==> config.mk <==
export PLATFORM = asap7
export DESIGN_NAME = color_bar_timing_gen
export DESIGN_NICKNAME = d
export VERILOG_FILES = /design/src/rtl/color_bar_timing_gen_pkg.sv /design/src/rtl/color_bar_timing_gen_video_timing_counter.sv /design/src/rtl/color_bar_timing_gen.sv
export SDC_FILE = /design/constraint.sdc
export NUM_CORES = 1
export LEC_CHECK = 0
export BUFFER_PORTS_ARGS = -buffer_cell BUFx2_ASAP7_75t_R
export CAP_MARGIN = 15
export CORE_ASPECT_RATIO = 1.1
export CORE_UTILIZATION = 61
export CORNER = TC
export DETAILED_ROUTE_END_ITERATION = 12
export GPL_TIMING_DRIVEN = 0
export PLACE_DENSITY = 0.89
export SYNTH_ARGS = -nofsm -noshare
export SYNTH_HDL_FRONTEND = slang
export SYNTH_SLANG_ARGS = --single-unit
==> constraint.sdc <==
# times in ps, capacitances in fF
create_clock -name pclk -period 770 [get_ports pclk]
set_clock_uncertainty 5 [all_clocks]
set_input_delay 0 -clock pclk [delete_from_list [all_inputs] [get_ports pclk]]
set_output_delay 0 -clock pclk [all_outputs]
set_load 2 [all_outputs]
==> src/rtl/color_bar_timing_gen_pkg.sv <==
// color_bar_timing_gen_pkg: shared 640x480 timing defaults, bar colours and state encoding.
package color_bar_timing_gen_pkg;

    localparam int CNT_W = 12;

    localparam int DEF_H_ACTIVE = 640;
    localparam int DEF_H_FP     = 16;
    localparam int DEF_H_SYNC   = 96;
    localparam int DEF_H_BP     = 48;
    localparam int DEF_V_ACTIVE = 480;
    localparam int DEF_V_FP     = 10;
    localparam int DEF_V_SYNC   = 2;
    localparam int DEF_V_BP     = 33;

    localparam logic [23:0] COL_WHITE   = 24'hFFFFFF;
    localparam logic [23:0] COL_YELLOW  = 24'hFFFF00;
    localparam logic [23:0] COL_CYAN    = 24'h00FFFF;
    localparam logic [23:0] COL_GREEN   = 24'h00FF00;
    localparam logic [23:0] COL_MAGENTA = 24'hFF00FF;
    localparam logic [23:0] COL_RED     = 24'hFF0000;
    localparam logic [23:0] COL_BLUE    = 24'h0000FF;
    localparam logic [23:0] COL_BLACK   = 24'h000000;

    typedef enum logic [1:0] {
        IDLE,
        RUN,
        STOPPING
    } state_t;

    function automatic logic [23:0] bar_color(input logic [2:0] idx);
        case (idx)
            3'd0:    return COL_WHITE;
            3'd1:    return COL_YELLOW;
            3'd2:    return COL_CYAN;
            3'd3:    return COL_GREEN;
            3'd4:    return COL_MAGENTA;
            3'd5:    return COL_RED;
            3'd6:    return COL_BLUE;
            default: return COL_BLACK;
        endcase
    endfunction

endpackage

==> src/rtl/color_bar_timing_gen_video_timing_counter.sv <==
// video_timing_counter: h/v raster counters with raw (unregistered, positive-true) sync/de decode
// and line/frame end flags; counters are held at zero while i_run is low.
module video_timing_counter
    import color_bar_timing_gen_pkg::*;
#(
    parameter int H_ACTIVE = DEF_H_ACTIVE,
    parameter int H_FP     = DEF_H_FP,
    parameter int H_SYNC   = DEF_H_SYNC,
    parameter int H_BP     = DEF_H_BP,
    parameter int V_ACTIVE = DEF_V_ACTIVE,
    parameter int V_FP     = DEF_V_FP,
    parameter int V_SYNC   = DEF_V_SYNC,
    parameter int V_BP     = DEF_V_BP
) (
    input  logic             pclk,
    input  logic             rst_n,
    input  logic             i_run,
    output logic [CNT_W-1:0] o_h_cnt,
    output logic [CNT_W-1:0] o_v_cnt,
    output logic             o_hs,
    output logic             o_vs,
    output logic             o_de,
    output logic             o_h_last,
    output logic             o_frame_end
);

    localparam int H_TOTAL = H_ACTIVE + H_FP + H_SYNC + H_BP;
    localparam int V_TOTAL = V_ACTIVE + V_FP + V_SYNC + V_BP;

    logic [CNT_W-1:0] h_cnt_q, h_cnt_d;
    logic [CNT_W-1:0] v_cnt_q, v_cnt_d;
    logic             h_last, v_last;

    always_comb begin
        h_last  = h_cnt_q == CNT_W'(H_TOTAL - 1);
        v_last  = v_cnt_q == CNT_W'(V_TOTAL - 1);
        h_cnt_d = (!i_run || h_last) ? '0 : h_cnt_q + 1'b1;
        v_cnt_d = !i_run ? '0 : h_last ? (v_last ? '0 : v_cnt_q + 1'b1) : v_cnt_q;
    end

    always_ff @(posedge pclk) begin
        if (!rst_n) begin
            h_cnt_q <= '0;
            v_cnt_q <= '0;
        end else begin
            h_cnt_q <= h_cnt_d;
            v_cnt_q <= v_cnt_d;
        end
    end

    assign o_h_cnt     = h_cnt_q;
    assign o_v_cnt     = v_cnt_q;
    assign o_h_last    = h_last;
    assign o_frame_end = h_last && v_last;
    assign o_hs        = (h_cnt_q >= CNT_W'(H_ACTIVE + H_FP)) && (h_cnt_q < CNT_W'(H_ACTIVE + H_FP + H_SYNC));
    assign o_vs        = (v_cnt_q >= CNT_W'(V_ACTIVE + V_FP)) && (v_cnt_q < CNT_W'(V_ACTIVE + V_FP + V_SYNC));
    assign o_de        = (h_cnt_q < CNT_W'(H_ACTIVE)) && (v_cnt_q < CNT_W'(V_ACTIVE));

endmodule

==> src/rtl/color_bar_timing_gen.sv <==
// color_bar_timing_gen: frame-gated 8-bar colour test-pattern video source with registered outputs.
// Define COLOR_BAR_SCROLL_EN to rotate the bars by one position per frame.
module color_bar_timing_gen
    import color_bar_timing_gen_pkg::*;
#(
    parameter int   H_ACTIVE = DEF_H_ACTIVE,
    parameter int   H_FP     = DEF_H_FP,
    parameter int   H_SYNC   = DEF_H_SYNC,
    parameter int   H_BP     = DEF_H_BP,
    parameter int   V_ACTIVE = DEF_V_ACTIVE,
    parameter int   V_FP     = DEF_V_FP,
    parameter int   V_SYNC   = DEF_V_SYNC,
    parameter int   V_BP     = DEF_V_BP,
    parameter logic HS_POL   = 1'b0,
    parameter logic VS_POL   = 1'b0
) (
    input  logic             pclk,
    input  logic             rst_n,
    input  logic             i_en,
    output logic             o_hs,
    output logic             o_vs,
    output logic             o_de,
    output logic [23:0]      o_data,
    output logic [CNT_W-1:0] o_x,
    output logic [CNT_W-1:0] o_y,
    output logic             o_busy
);

    localparam logic [CNT_W-1:0] BAR_LAST = CNT_W'(H_ACTIVE / 8 - 1);

    state_t           state_q, state_d;
    logic [CNT_W-1:0] h_cnt, v_cnt;
    logic             t_hs, t_vs, t_de, h_last, frame_end, run;
    logic [CNT_W-1:0] px_q, px_d;
    logic [2:0]       bar_q, bar_d, bar_idx;
    logic             hs_q, hs_d, vs_q, vs_d, de_q, de_d;
    logic [23:0]      data_q, data_d;
    logic [CNT_W-1:0] x_q, x_d, y_q, y_d;

    assign run = state_q != IDLE;

    video_timing_counter #(
        .H_ACTIVE (H_ACTIVE),
        .H_FP     (H_FP),
        .H_SYNC   (H_SYNC),
        .H_BP     (H_BP),
        .V_ACTIVE (V_ACTIVE),
        .V_FP     (V_FP),
        .V_SYNC   (V_SYNC),
        .V_BP     (V_BP)
    ) u_timing (
        .pclk        (pclk),
        .rst_n       (rst_n),
        .i_run       (run),
        .o_h_cnt     (h_cnt),
        .o_v_cnt     (v_cnt),
        .o_hs        (t_hs),
        .o_vs        (t_vs),
        .o_de        (t_de),
        .o_h_last    (h_last),
        .o_frame_end (frame_end)
    );

    // RUN and STOPPING differ only in what happens at the frame end, so they share one rule.
    always_comb begin
        state_d = state_q;
        case (state_q)
            IDLE:          state_d = i_en ? RUN : IDLE;
            RUN, STOPPING: state_d = i_en ? RUN : (frame_end ? IDLE : STOPPING);
            default:       state_d = IDLE;
        endcase
    end

    always_comb begin
        px_d  = (!run || h_last || px_q == BAR_LAST) ? '0 : px_q + 1'b1;
        bar_d = (!run || h_last) ? 3'd0 : (px_q == BAR_LAST) ? bar_q + 3'd1 : bar_q;
    end

`ifdef COLOR_BAR_SCROLL_EN
    logic [2:0] frame_q, frame_d;

    always_comb begin
        frame_d = (state_d == IDLE) ? 3'd0 : (run && frame_end) ? frame_q + 3'd1 : frame_q;
    end

    always_ff @(posedge pclk) begin
        if (!rst_n) begin
            frame_q <= 3'd0;
        end else begin
            frame_q <= frame_d;
        end
    end

    assign bar_idx = bar_q + frame_q;
`else
    assign bar_idx = bar_q;
`endif

    always_comb begin
        de_d   = run && t_de;
        hs_d   = (run && t_hs) ? HS_POL : ~HS_POL;
        vs_d   = (run && t_vs) ? VS_POL : ~VS_POL;
        data_d = de_d ? bar_color(bar_idx) : 24'h0;
        x_d    = de_d ? h_cnt : x_q;
        y_d    = de_d ? v_cnt : y_q;
    end

    always_ff @(posedge pclk) begin
        if (!rst_n) begin
            state_q <= IDLE;
            px_q    <= '0;
            bar_q   <= 3'd0;
            hs_q    <= ~HS_POL;
            vs_q    <= ~VS_POL;
            de_q    <= 1'b0;
            data_q  <= 24'h0;
            x_q     <= '0;
            y_q     <= '0;
        end else begin
            state_q <= state_d;
            px_q    <= px_d;
            bar_q   <= bar_d;
            hs_q    <= hs_d;
            vs_q    <= vs_d;
            de_q    <= de_d;
            data_q  <= data_d;
            x_q     <= x_d;
            y_q     <= y_d;
        end
    end

    assign o_hs   = hs_q;
    assign o_vs   = vs_q;
    assign o_de   = de_q;
    assign o_data = data_q;
    assign o_x    = x_q;
    assign o_y    = y_q;
    assign o_busy = run;

endmodule
Yosys cells after proc, flatten, opt, wreduce, memory -nomap -nowiden
Index checks and enable logic that the tools add are counted. W data, S select, Z words.

$add $sub $neg: 4. $lt $le $gt $ge: 6. Eq/ne operators: 11. Muxes and demuxes: 8. Bitwise operators: 1. Reductions and logical operators: 18.

Operators by type and width (count): $pmux W24 S7 (1); $add A12 B1 Y12 const B (3); $eq A12 B10 Y1 const B (2); $lt A12 B10 Y1 const B (2); $lt A12 B9 Y1 const B (2); $eq A12 B7 Y1 const B (1); $ge A12 B10 Y1 const B (1); $ge A12 B9 Y1 const B (1); $mux W12 (1); $eq A3 B3 Y1 const B (3); $logic_and A1 B1 Y1 (7); $eq A3 B2 Y1 const B (2); $reduce_or A2 Y1 (3); $mux W2 (2); $pmux W2 S2 (1); $reduce_and A2 Y1 (2); $add A3 B1 Y3 const B (1); $eq A3 B1 Y1 const B (1); $logic_not A3 Y1 (1); $mux W1 (3); $eq A2 B1 Y1 const B (1); $eq A2 B2 Y1 const B (1); $logic_not A2 Y1 (1); $logic_or A1 B1 Y1 (2); 3 further kinds (3).

Register bits: 92. Word-level logic and storage cells: 59.

Longest topological paths before layout
Gate-level depths: netlist of the first run.

Depth after elaboration: 5. Depth in mapped cells: 8.

Modules after synthesis
A second synthesis of the first run with hierarchy kept.

Cell total of the unflattened synthesis: 378. Area, all modules: 47.531 um^2.

By module, submodules not included: color_bar_timing_gen (instances 1, cells each 233, area an instance 29.539 um^2); video_timing_counter (instances 1, cells each 145, area an instance 17.992 um^2).

Least setup slack after synthesis of the first run
Ideal clock, no wire load.

Path kind: register to register. Start point: register u_timing.h_cnt_q[4], in the netlist u_timing.o_h_cnt[4]. End point: register u_timing.v_cnt_q[7], in the netlist u_timing.o_v_cnt[7]. Library setup time: 15.0 ps. Arrival time: 313.8 ps. Required time: 750.0 ps. Setup slack: 436.2 ps. Cell stages (with the launch flop): 8. Buffers on the path: 2. Cell sequence: DFFHQNx1 -> OR5x1 -> BUFx3 -> OR5x1 -> BUFx3 -> OR4x1 -> XOR2x2 -> AND2x4.

Word-level cells in the longest chain between the ends: 1.

RTL lines: start: declaration (line color_bar_timing_gen_video_timing_counter.sv:30) `logic [CNT_W-1:0] h_cnt_q, h_cnt_d;`; start signal: assignment (line color_bar_timing_gen_video_timing_counter.sv:46) `h_cnt_q <= h_cnt_d;`; $eq A12 B10 Y1 (line color_bar_timing_gen_video_timing_counter.sv:35) `h_last = h_cnt_q == CNT_W'(H_TOTAL - 1);`; end signal: assignment (line color_bar_timing_gen_video_timing_counter.sv:47) `v_cnt_q <= v_cnt_d;`; end: declaration (line color_bar_timing_gen_video_timing_counter.sv:31) `logic [CNT_W-1:0] v_cnt_q, v_cnt_d;`.

Every way passes these cells. A chain may end at the register's enable or synchronous reset.

Worst setup path in the final report of the first run
Same ends and word-level chain as after synthesis.

==> results of run 1 <==
final cells by class:
cell class                 instances  area [sq um]  share of cell area (%)
buffer                            36         2.654                   5.080
sequential                        71         20.70                   39.63
clock buffer                      13         1.939                   3.712
multi-input combinational        172         18.36                   35.14
inverter                          47         2.056                   3.935
clock inverter                     3        0.2916                  0.5582
timing repair buffer              60         4.374                   8.373
tap                               64         1.866                   3.572
registers in the layout (all words and copies together) (netlist names):
register / count
bar_idx: 3
o_data: 3
o_de: 1
o_hs: 1
o_vs: 1
o_x: 12
o_y: 12
px_q: 12
state_q: 2
u_timing.o_h_cnt: 12
u_timing.o_v_cnt: 12
where the power goes:
part	internal (uW)	leakage, uW	total [uW]	switching, uW
clock	50.4	0.00302	91.7	41.3
combinational	6.18	0.0312	14.0	7.76
sequential	109	0.0156	110	0.735
total	166	0.0498	215	49.8
per-stage QoR:
step | util (%) | hold WS, ps | power [uW] | setup slack (ps) | cell area (sq um)
floorplan | - | 15.76 | 124.4 | 436.2 | 43.77
global placement | 71.31 | 35.34 | 128.1 | 423.8 | 49.57
detailed placement | 71.31 | 35.33 | 128.3 | 423.1 | 49.57
CTS | 75.04 | 1.794 | 216.0 | 415.9 | 52.17
global route | 75.15 | 5.890 | 219.6 | 407.9 | 52.24
finish | 75.15 | 7.061 | 215.5 | 413.1 | 52.24
what timing repair did:
action	4_1_cts	5_1_grt
setup buffers	0	0
endpoints found under the hold margin	8	1
hold buffers	5	1
gates resized for setup	0	0
layer usage:
metal | track usage, % | share of wire [%] | up-vias
M1 | - | - | 1207
M2 | 17.10 | 35 | 1519
M3 | 17.11 | 53 | 149
M4 | 2.940 | 8.3 | 46
M5 | 3.716 | 3.9 | 0
M6 | 0 | 0 | 0
M7 | 0 | 0 | -
worst max-delay path, stage by stage (launching register included):
cell and delay (ps):
DFFHQNx1 76, OR5x1 53, BUFx3 27, OR5x1 47, BUFx3 28, OR4x1 50, XOR2x2 39, AND2x4 18
final timing paths:
check	from	end	slack, ps	depth (start not counted)
max	u_timing.o_h_cnt[4]$_SDFF_PP0_	u_timing.o_v_cnt[7]$_SDFFE_PN0P_	413	7
min	i_en	state_q[1]$_SDFF_PN0_	7	6
max reg2reg	u_timing.o_h_cnt[4]$_SDFF_PP0_	u_timing.o_v_cnt[7]$_SDFFE_PN0P_	413	7
min reg2reg	o_y[5]$_SDFFE_PN0P_	o_y[5]$_SDFFE_PN0P_	47	1
layout by cell type (no fill, tap or decap):
cell      Yosys  layout
AND2x2       13      13
OAI21x1      11      11
XOR2x2        9       9
BUFx24        0       2
NAND2x1      21      21
DFFHQNx1     71      71
OR2x2         8       8
BUFx2        34     103
AO21x1        3       3
OA211x2       5       5
OR4x1        10      10
AND4x1        5       5
AND5x1        1       1
INVx1        47      47
OAI22x1      18      18
AND3x1       28      28
OR5x1         7       7
AO221x1       1       1
XNOR2x2       4       4
BUFx10        0       2
NOR3x1        1       1
INVx3         0       1
NOR2x1        8       8
BUFx3         2       2
OR3x1        12      12
INVx6         0       1
NAND3x1       1       1
AO32x1        1       1
INVx5         0       1
AOI22x1       1       1
AND2x4        1       1
OA21x2        3       3
logic make-up (layout without fill, tap and decap cells):
logic type | count (synthesis) | after routing | synth area share (%)
buf+inv | 83 | 159 | 10.76
compound gates | 43 | 43 | 12.49
xor+xnor | 13 | 13 | 4.763
flops | 71 | 71 | 47.30
simple gates | 116 | 116 | 24.68
==> run summary, run 1 <==
Status -> complete, no violations
Post-synth top area share -> 47.30%
Final Critical Period -> 356.9 ps
Vias in the first global route -> 2735
I/O Buffers -> 54
Crit path max fanout -> 8
Grt total ovfl -> 0
Filler cell count -> 328
# clock sinks -> 71
Detailed placement HPWL -> 528.6 um
CTS clk-pin slew, worst paths -> 39 ps
WL M2 -> 252 um
Clk buf depth -> 2
Iter 0 DRT Violations -> 31
Critical Path End Type -> flip-flop
Cell area after synthesis -> 43.77 sq um
I/O pin count -> 55
Worst skew pair latency -> 65 ps
Critical Path AT -> 405 ps
Initial Util -> 62.96%
Die area -> 109.7 sq um
TritonCTS buffer count -> 9
Residual DRC -> 0
WP data required -> 818 ps
Most common cell in the netlist -> DFFHQNx1
Seq cells post-synth -> 71
Total global-route track usage -> 8.377%
Slew HR -> 79.02%
CTS H-Tree Depth -> 3
Register area share after synthesis -> 47.30%
Post-synth ARST share -> 0%
Core Rows -> 32
Post-route clock period utilization -> 46.35%
CTS tree -> built
Synthesized netlist net count -> 329
Final #Nets -> 400
Die Y -> 10.88 um
Share of cells above drive strength 1 -> 38.56%
Global-route wire length before repair -> 1.198 mm
Power density over the cells -> 4125 nW/um^2
Placed cells -> 444
M3 routed WL -> 380 um
Setup TNS -> 0 ps
Final Hold Vio Count -> 0
Yosys warnings -> 1
Startpoint Class -> flip-flop
Leak Pwr -> 0.04977 uW
Synth top area cells -> DFFHQNx1 (47%), OAI22x1 (6.0%), BUFx2 (5.7%)
Peak supply drop -> 0.001426 V
CTS Root Cell -> BUFx2
WL M4 -> 60 um
Die Width -> 10.08 um
F_max -> 2802 MHz
Ys flop type -> DFFHQNx1
Largest net degree at the start of global routing -> 14
Final WL -> 721 um
Syn_area_per_cell -> 0.1343 sq um
Vias -> 2921
Crit path kind -> reg -> reg
Synth cell count leaders -> DFFHQNx1 (71), INVx1 (47), BUFx2 (34)
Post-Syn Instances -> 326
Core Area -> 69.52 sq um
Unrepaired setup endpoints after global routing -> no
Post-Layout Cell Count -> 466
Synth area leader -> DFFHQNx1
HP Class -> in -> reg
Maxcap violations -> 0
Gpl congestion -> 0.5216
Number of diodes -> 0
Area Growth Syn to Fin -> 19.35%
Yosys cell types -> 27
Remaining antenna violation count -> 0
Worst-Margin Slew -> 67.14 ps
First-pass DRT Iterations -> 3
Via-per-instance ratio -> 6.268
Max Transition Viols Final -> 0
DR WL/cell -> 1.547 um
Final setup fails -> 0
(Power assumes the default switching activity.)
==> run 2, diff against run 1 <==
--- a/config.mk
+++ b/config.mk
@@ -8,11 +8,11 @@
 export BUFFER_PORTS_ARGS = -buffer_cell BUFx2_ASAP7_75t_R
 export CAP_MARGIN = 15
 export CORE_ASPECT_RATIO = 1.1
-export CORE_UTILIZATION = 61
+export CORE_UTILIZATION = 51
 export CORNER = TC
 export DETAILED_ROUTE_END_ITERATION = 12
 export GPL_TIMING_DRIVEN = 0
-export PLACE_DENSITY = 0.89
+export PLACE_DENSITY = 0.8
 export SYNTH_ARGS = -nofsm -noshare
 export SYNTH_HDL_FRONTEND = slang
 export SYNTH_SLANG_ARGS = --single-unit
==> constraint.sdc (replaced) <==
# times in ps, capacitances in fF
create_clock -name pclk -period 300 [get_ports pclk]
set_clock_uncertainty 5 [all_clocks]
set_input_delay 0 -clock pclk [delete_from_list [all_inputs] [get_ports pclk]]
set_output_delay 0 -clock pclk [all_outputs]
set_load 2 [all_outputs]
==> run summary, run 2 (same netlist as run 1, synthesis figures left out) <==
First-pass DRT Iterations -> 3
Status -> finished with violations
Initial Util -> 52.62%
Critical Path AT -> 352 ps
CP top delay family -> simple AND/OR/NAND/NOR gates
Final #Nets -> 427
Residual DRC -> 0
Core Area -> 83.18 sq um
Net Sw Frac -> 24.09%
Number of diodes -> 0
Slew HR -> 78.30%
Final WL -> 776 um
# clock sinks -> 71
Net Switching -> 128.8 uW
Logic pwr share -> 7.1%
Critical Path End Type -> flip-flop
Vias in the first global route -> 2892
Max Transition Viols Final -> 0
I/O Buffers -> 54
Total global-route track usage -> 7.739%
Placed cell area -> 49.75 sq um
CTS clk-pin slew, worst paths -> 39 ps
Final setup fails -> 2
DR WL/cell -> 1.555 um
RR Endpoint -> u_timing.o_v_cnt[7]$_SDFFE_PN0P_
Final instance area -> 54.76 sq um
Die Y -> 11.72 um
Post-route clock period utilization -> 101.6%
Area Growth Syn to Fin -> 25.12%
Worst skew pair latency -> 66 ps
Global-route wire length before repair -> 1.301 mm
Hold endpoint -> o_hs$_SDFF_PN1_
Leak Pwr -> 0.05553 uW
Maxcap violations -> 0
Critical Path, Cell by Cell -> OR5x1, OR5x1, OR4x1, XOR2x2, AND2x4
I/O pin count -> 55
Via-per-instance ratio -> 6.050
Grt total ovfl -> 0
Peak supply drop -> 0.003923 V
HP Class -> in -> reg
Hold_sp -> rst_n
Clk buf depth -> 2
Post-layout power -> 534.8 uW
Sequential share of power -> 52.6%
Worst-Margin Slew -> 69.43 ps
WP data required -> 347 ps
Cell internal pwr -> 406.0 uW
CP bufs+invs -> 0
Iter 0 DRT Violations -> 38
Crit path max fanout -> 4
Fin Hold WS -> 6.788 ps
TritonCTS buffer count -> 9
Die area -> 126.9 sq um
Most frequent cells in the layout -> BUFx2 (101), DFFHQNx1 (69), INVx1 (47)
Most common cell after layout, fill and taps aside -> BUFx2
Final Critical Period -> 304.9 ps
Final Worst Setup Slack -> -4.908 ps
Cells on Worst Hold Path -> 5
Vias -> 3019
CTS H-Tree Depth -> 3
Die Width -> 10.83 um
Share of cells above drive strength 1 -> 43.36%
Remaining antenna violation count -> 0
F_max -> 3280 MHz
Gpl congestion -> 0.5261
CTS Root Cell -> BUFx2
Most used cell, CP -> OR5x1
CP peak stage delay -> 66 ps
Reg-to-Reg Start -> u_timing.o_h_cnt[0]$_SDFF_PP0_
Crit path kind -> reg -> reg
Detailed placement HPWL -> 540.2 um
Largest net degree at the start of global routing -> 14
CTS tree -> built
Power density over the cells -> 9766 nW/um^2
Unrepaired setup endpoints after global routing -> yes
Final Hold Vio Count -> 0
Core Rows -> 35
Violated checks -> negative setup slack
Crit-path slowest cell -> DFFHQNx2
R2r setup slk -> -5 ps
Clk pwr share -> 40.4%
FF-to-FF path depth -> 5
Startpoint Class -> flip-flop
## run 2: cell types whose count changed in the layout (fill, tap and decap cells not counted), sizes merged
cell,before,now
BUF,109,135
INV,50,51
## run 2: what timing repair did
item	in CTS	in global routing
hold endpoints to repair	12	0
gates resized for setup	7	1
endpoints found under the setup margin	37	22
setup buffers	24	6
pin swaps	7	7
hold buffers	6	0
## run 2: power groups by stage
stage,logic (uW),clock network (uW),registers [uW]
after CTS,38.4,218,281
after global placement,34.3,0,295
after floorplan,24.8,0,294
final,37.8,216,281
after global routing,39.6,226,281
after detailed placement,34.7,0,295
## run 2: final cells by class
type                    count  area [sq um]
fillers                   416         28.42
inverters                  47         2.056
well taps                  70         2.041
clock inverters             4        0.3645
multi-input cells         172         18.44
plain buffers              33         2.479
repair buffers             90         6.998
flip-flops and latches     71         20.73
clock buffers              12         1.648
## run 2: metal layers
| layer | global-route usage [%] | vias up | wire, um | part of all wire (%) |
|---|---|---|---|---|
| M2 | 16.69 | 1575 | 314 | 40 |
| M1 | - | 1261 | - | - |
| M4 | 3.106 | 25 | 67 | 8.6 |
| M6 | 0 | 0 | 0 | 0 |
| M5 | 2.665 | 0 | 23 | 3.0 |
| M7 | 0 | - | 0 | 0 |
| M3 | 15.35 | 158 | 370 | 48 |
## run 2: worst max-delay path by stage
stage	startpoint	to	slack (ps)	depth (start not counted)
2_1_floorplan	u_timing.o_h_cnt[4]$_SDFF_PP0_	u_timing.o_v_cnt[7]$_SDFFE_PN0P_	-32	7
3_3_place_gp	u_timing.o_h_cnt[4]$_SDFF_PP0_	u_timing.o_v_cnt[7]$_SDFFE_PN0P_	-45	7
3_5_place_dp	u_timing.o_h_cnt[4]$_SDFF_PP0_	u_timing.o_v_cnt[7]$_SDFFE_PN0P_	-46	7
4_1_cts	u_timing.o_h_cnt[4]$_SDFF_PP0_	u_timing.o_v_cnt[7]$_SDFFE_PN0P_	-24	7
5_1_grt	u_timing.o_h_cnt[0]$_SDFF_PP0_	u_timing.o_v_cnt[7]$_SDFFE_PN0P_	-12	5
6_report	u_timing.o_h_cnt[0]$_SDFF_PP0_	u_timing.o_v_cnt[7]$_SDFFE_PN0P_	-5	5
## run 2: tightest hold or removal path, cell delays in order
cell and delay, ps:
BUFx2 14, BUFx2 17, BUFx2 20, NAND2x1 14, OR3x1 29
## run 2: metrics by stage
stage          utilization [%]  setup WS, ps  cells  TNS [ps]
3_3_place_gp             59.81        -44.52    450    -563.6
4_1_cts                  65.49        -23.59    496    -73.45
6_report                 65.84        -4.908    499    -6.949
3_5_place_dp             59.81        -45.68    450    -597.8
5_1_grt                  65.84        -12.32    499    -33.16
2_1_floorplan                -        -32.00    326    -106.0
==> run 3, diff against run 2 <==
--- a/config.mk
+++ b/config.mk
@@ -13,6 +13,7 @@
 export DETAILED_ROUTE_END_ITERATION = 12
 export GPL_TIMING_DRIVEN = 0
 export PLACE_DENSITY = 0.8
+export REMOVE_ABC_BUFFERS = 1
 export SYNTH_ARGS = -nofsm -noshare
 export SYNTH_HDL_FRONTEND = slang
 export SYNTH_SLANG_ARGS = --single-unit
==> run summary, run 3 (same netlist as run 1, synthesis figures left out) <==
Status -> finished with violations
Violated checks -> negative setup slack
DR WL/cell -> 1.572 um
Initial Util -> 52.62%
Clk buf depth -> 2
Detailed placement HPWL -> 483.4 um
Iter 0 DRT Violations -> 100
Via-per-instance ratio -> 6.255
TritonCTS buffer count -> 9
Layout Utilization -> 62.59%
I/O Buffers -> 54
Filler cell count -> 427
Residual DRC -> 0
Power density over the cells -> 9840 nW/um^2
Post-layout power -> 512.3 uW
# clock sinks -> 71
WP data required -> 348 ps
Worst Setup SP -> u_timing.o_h_cnt[4]$_SDFF_PP0_
Final Worst Setup Slack -> -14.63 ps
Die Width -> 10.83 um
CTS Root Cell -> BUFx2
Core Rows -> 35
Post-Layout Cell Count -> 463
Post-route clock period utilization -> 104.9%
Vias -> 2896
Reg-to-Reg Start -> u_timing.o_h_cnt[4]$_SDFF_PP0_
Worst skew pair latency -> 65 ps
Area Growth Syn to Fin -> 18.95%
Maxcap violations -> 0
Die area -> 126.9 sq um
Unrepaired setup endpoints after global routing -> yes
Logic pwr share -> 6.1%
Startpoint Class -> flip-flop
Grt total ovfl -> 0
Final WL -> 728 um
Max Transition Viols Final -> 0
Critical Path AT -> 362 ps
Leak Pwr -> 0.05172 uW
Slew HR -> 58.37%
Critical Path End Type -> flip-flop
Final setup fails -> 6
Vias in the first global route -> 2657
First-pass DRT Iterations -> 4
Most common cell after layout, fill and taps aside -> BUFx2
Total global-route track usage -> 7.094%
Cells on Worst Hold Path -> 6
F_max -> 3178 MHz
Placed cells -> 414
Core Area -> 83.18 sq um
Final #Nets -> 391
Gpl congestion -> 0.5537
Most frequent cells in the layout -> BUFx2 (68), DFFHQNx1 (67), INVx1 (47)
Sequential share of power -> 54.9%
Cell internal pwr -> 390.5 uW
Largest net degree at the start of global routing -> 25
Die Y -> 11.72 um
Net Switching -> 121.8 uW
R2r setup slk -> -15 ps
CTS H-Tree Depth -> 3
FF-to-FF path depth -> 5
CTS tree -> built
Remaining antenna violation count -> 0
Worst-Margin Slew -> 133.2 ps
Final Hold Vio Count -> 0
CTS clk-pin slew, worst paths -> 37 ps
Share of cells above drive strength 1 -> 39.19%
I/O pin count -> 55
Hold_sp -> rst_n
Peak supply drop -> 0.004065 V
Final Critical Period -> 314.6 ps
Crit path kind -> reg -> reg
Worst Setup Slack post-DPL -> -58.96 ps
Clk pwr share -> 39.0%
Number of diodes -> 0
Net Sw Frac -> 23.77%
Global-route wire length before repair -> 1.188 mm
Crit path max fanout -> 4
HP Class -> in -> reg
-- run 3: worst max-delay path: stages, from the launching register on --
cell and delay, ps:
DFFHQNx1 61, OR5x2 66, OR5x2 67, OR4x1 48, XOR2x2 39, AND2x4 18
-- run 3: area by class of cell --
type	count	area, sq um	area share, %
inverters	47	2.056	3.948
multi-input cells	172	18.50	35.54
well taps	70	2.041	3.920
flip-flops and latches	71	20.76	39.88
clock buffers	14	1.648	3.164
repair buffers	87	6.867	13.19
clock inverters	2	0.1895	0.3640
-- run 3: path summary, 6_finish.rpt --
check,endpoint
max,u_timing.o_v_cnt[7]$_SDFFE_PN0P_
min,o_x[9]$_SDFFE_PN0P_
max reg2reg,u_timing.o_v_cnt[7]$_SDFFE_PN0P_
min reg2reg,o_y[7]$_SDFFE_PN0P_
-- run 3: repair_timing --
item,4_1_cts,5_1_grt
endpoints found under the setup margin,55,19
resized for setup,9,2
endpoints found under the hold margin,17,0
pin swaps,13,6
setup buffers,16,12
hold buffers,5,0
-- run 3: power groups by stage --
stage	Clock, uW	Combinational [uW]	Sequential (uW)
floorplan	0	18.4	294
global placement	0	27.6	295
detailed placement	0	27.7	295
CTS	202	31.0	281
global route	211	32.6	281
finish	200	31.2	281
-- run 3: stage by stage --
step / cell area, sq um / setup TNS (ps) / hold slack [ps]
after floorplan: 41.12 / -145.2 / 15.76
after global placement: 47.09 / -868.5 / 35.00
after detailed placement: 47.09 / -881.4 / 35.81
after CTS: 50.99 / -71.37 / 2.141
after global routing: 52.07 / -109.9 / 4.171
final: 52.07 / -51.45 / 4.651
-- run 3: per-layer routing --
metal	global-route usage, %	vias up	wire length [um]
M7	0	-	0
M6	0	0	0
M5	3.718	0	38
M4	1.863	51	44
M3	14.26	148	364
M2	14.89	1508	281
M1	-	1189	-
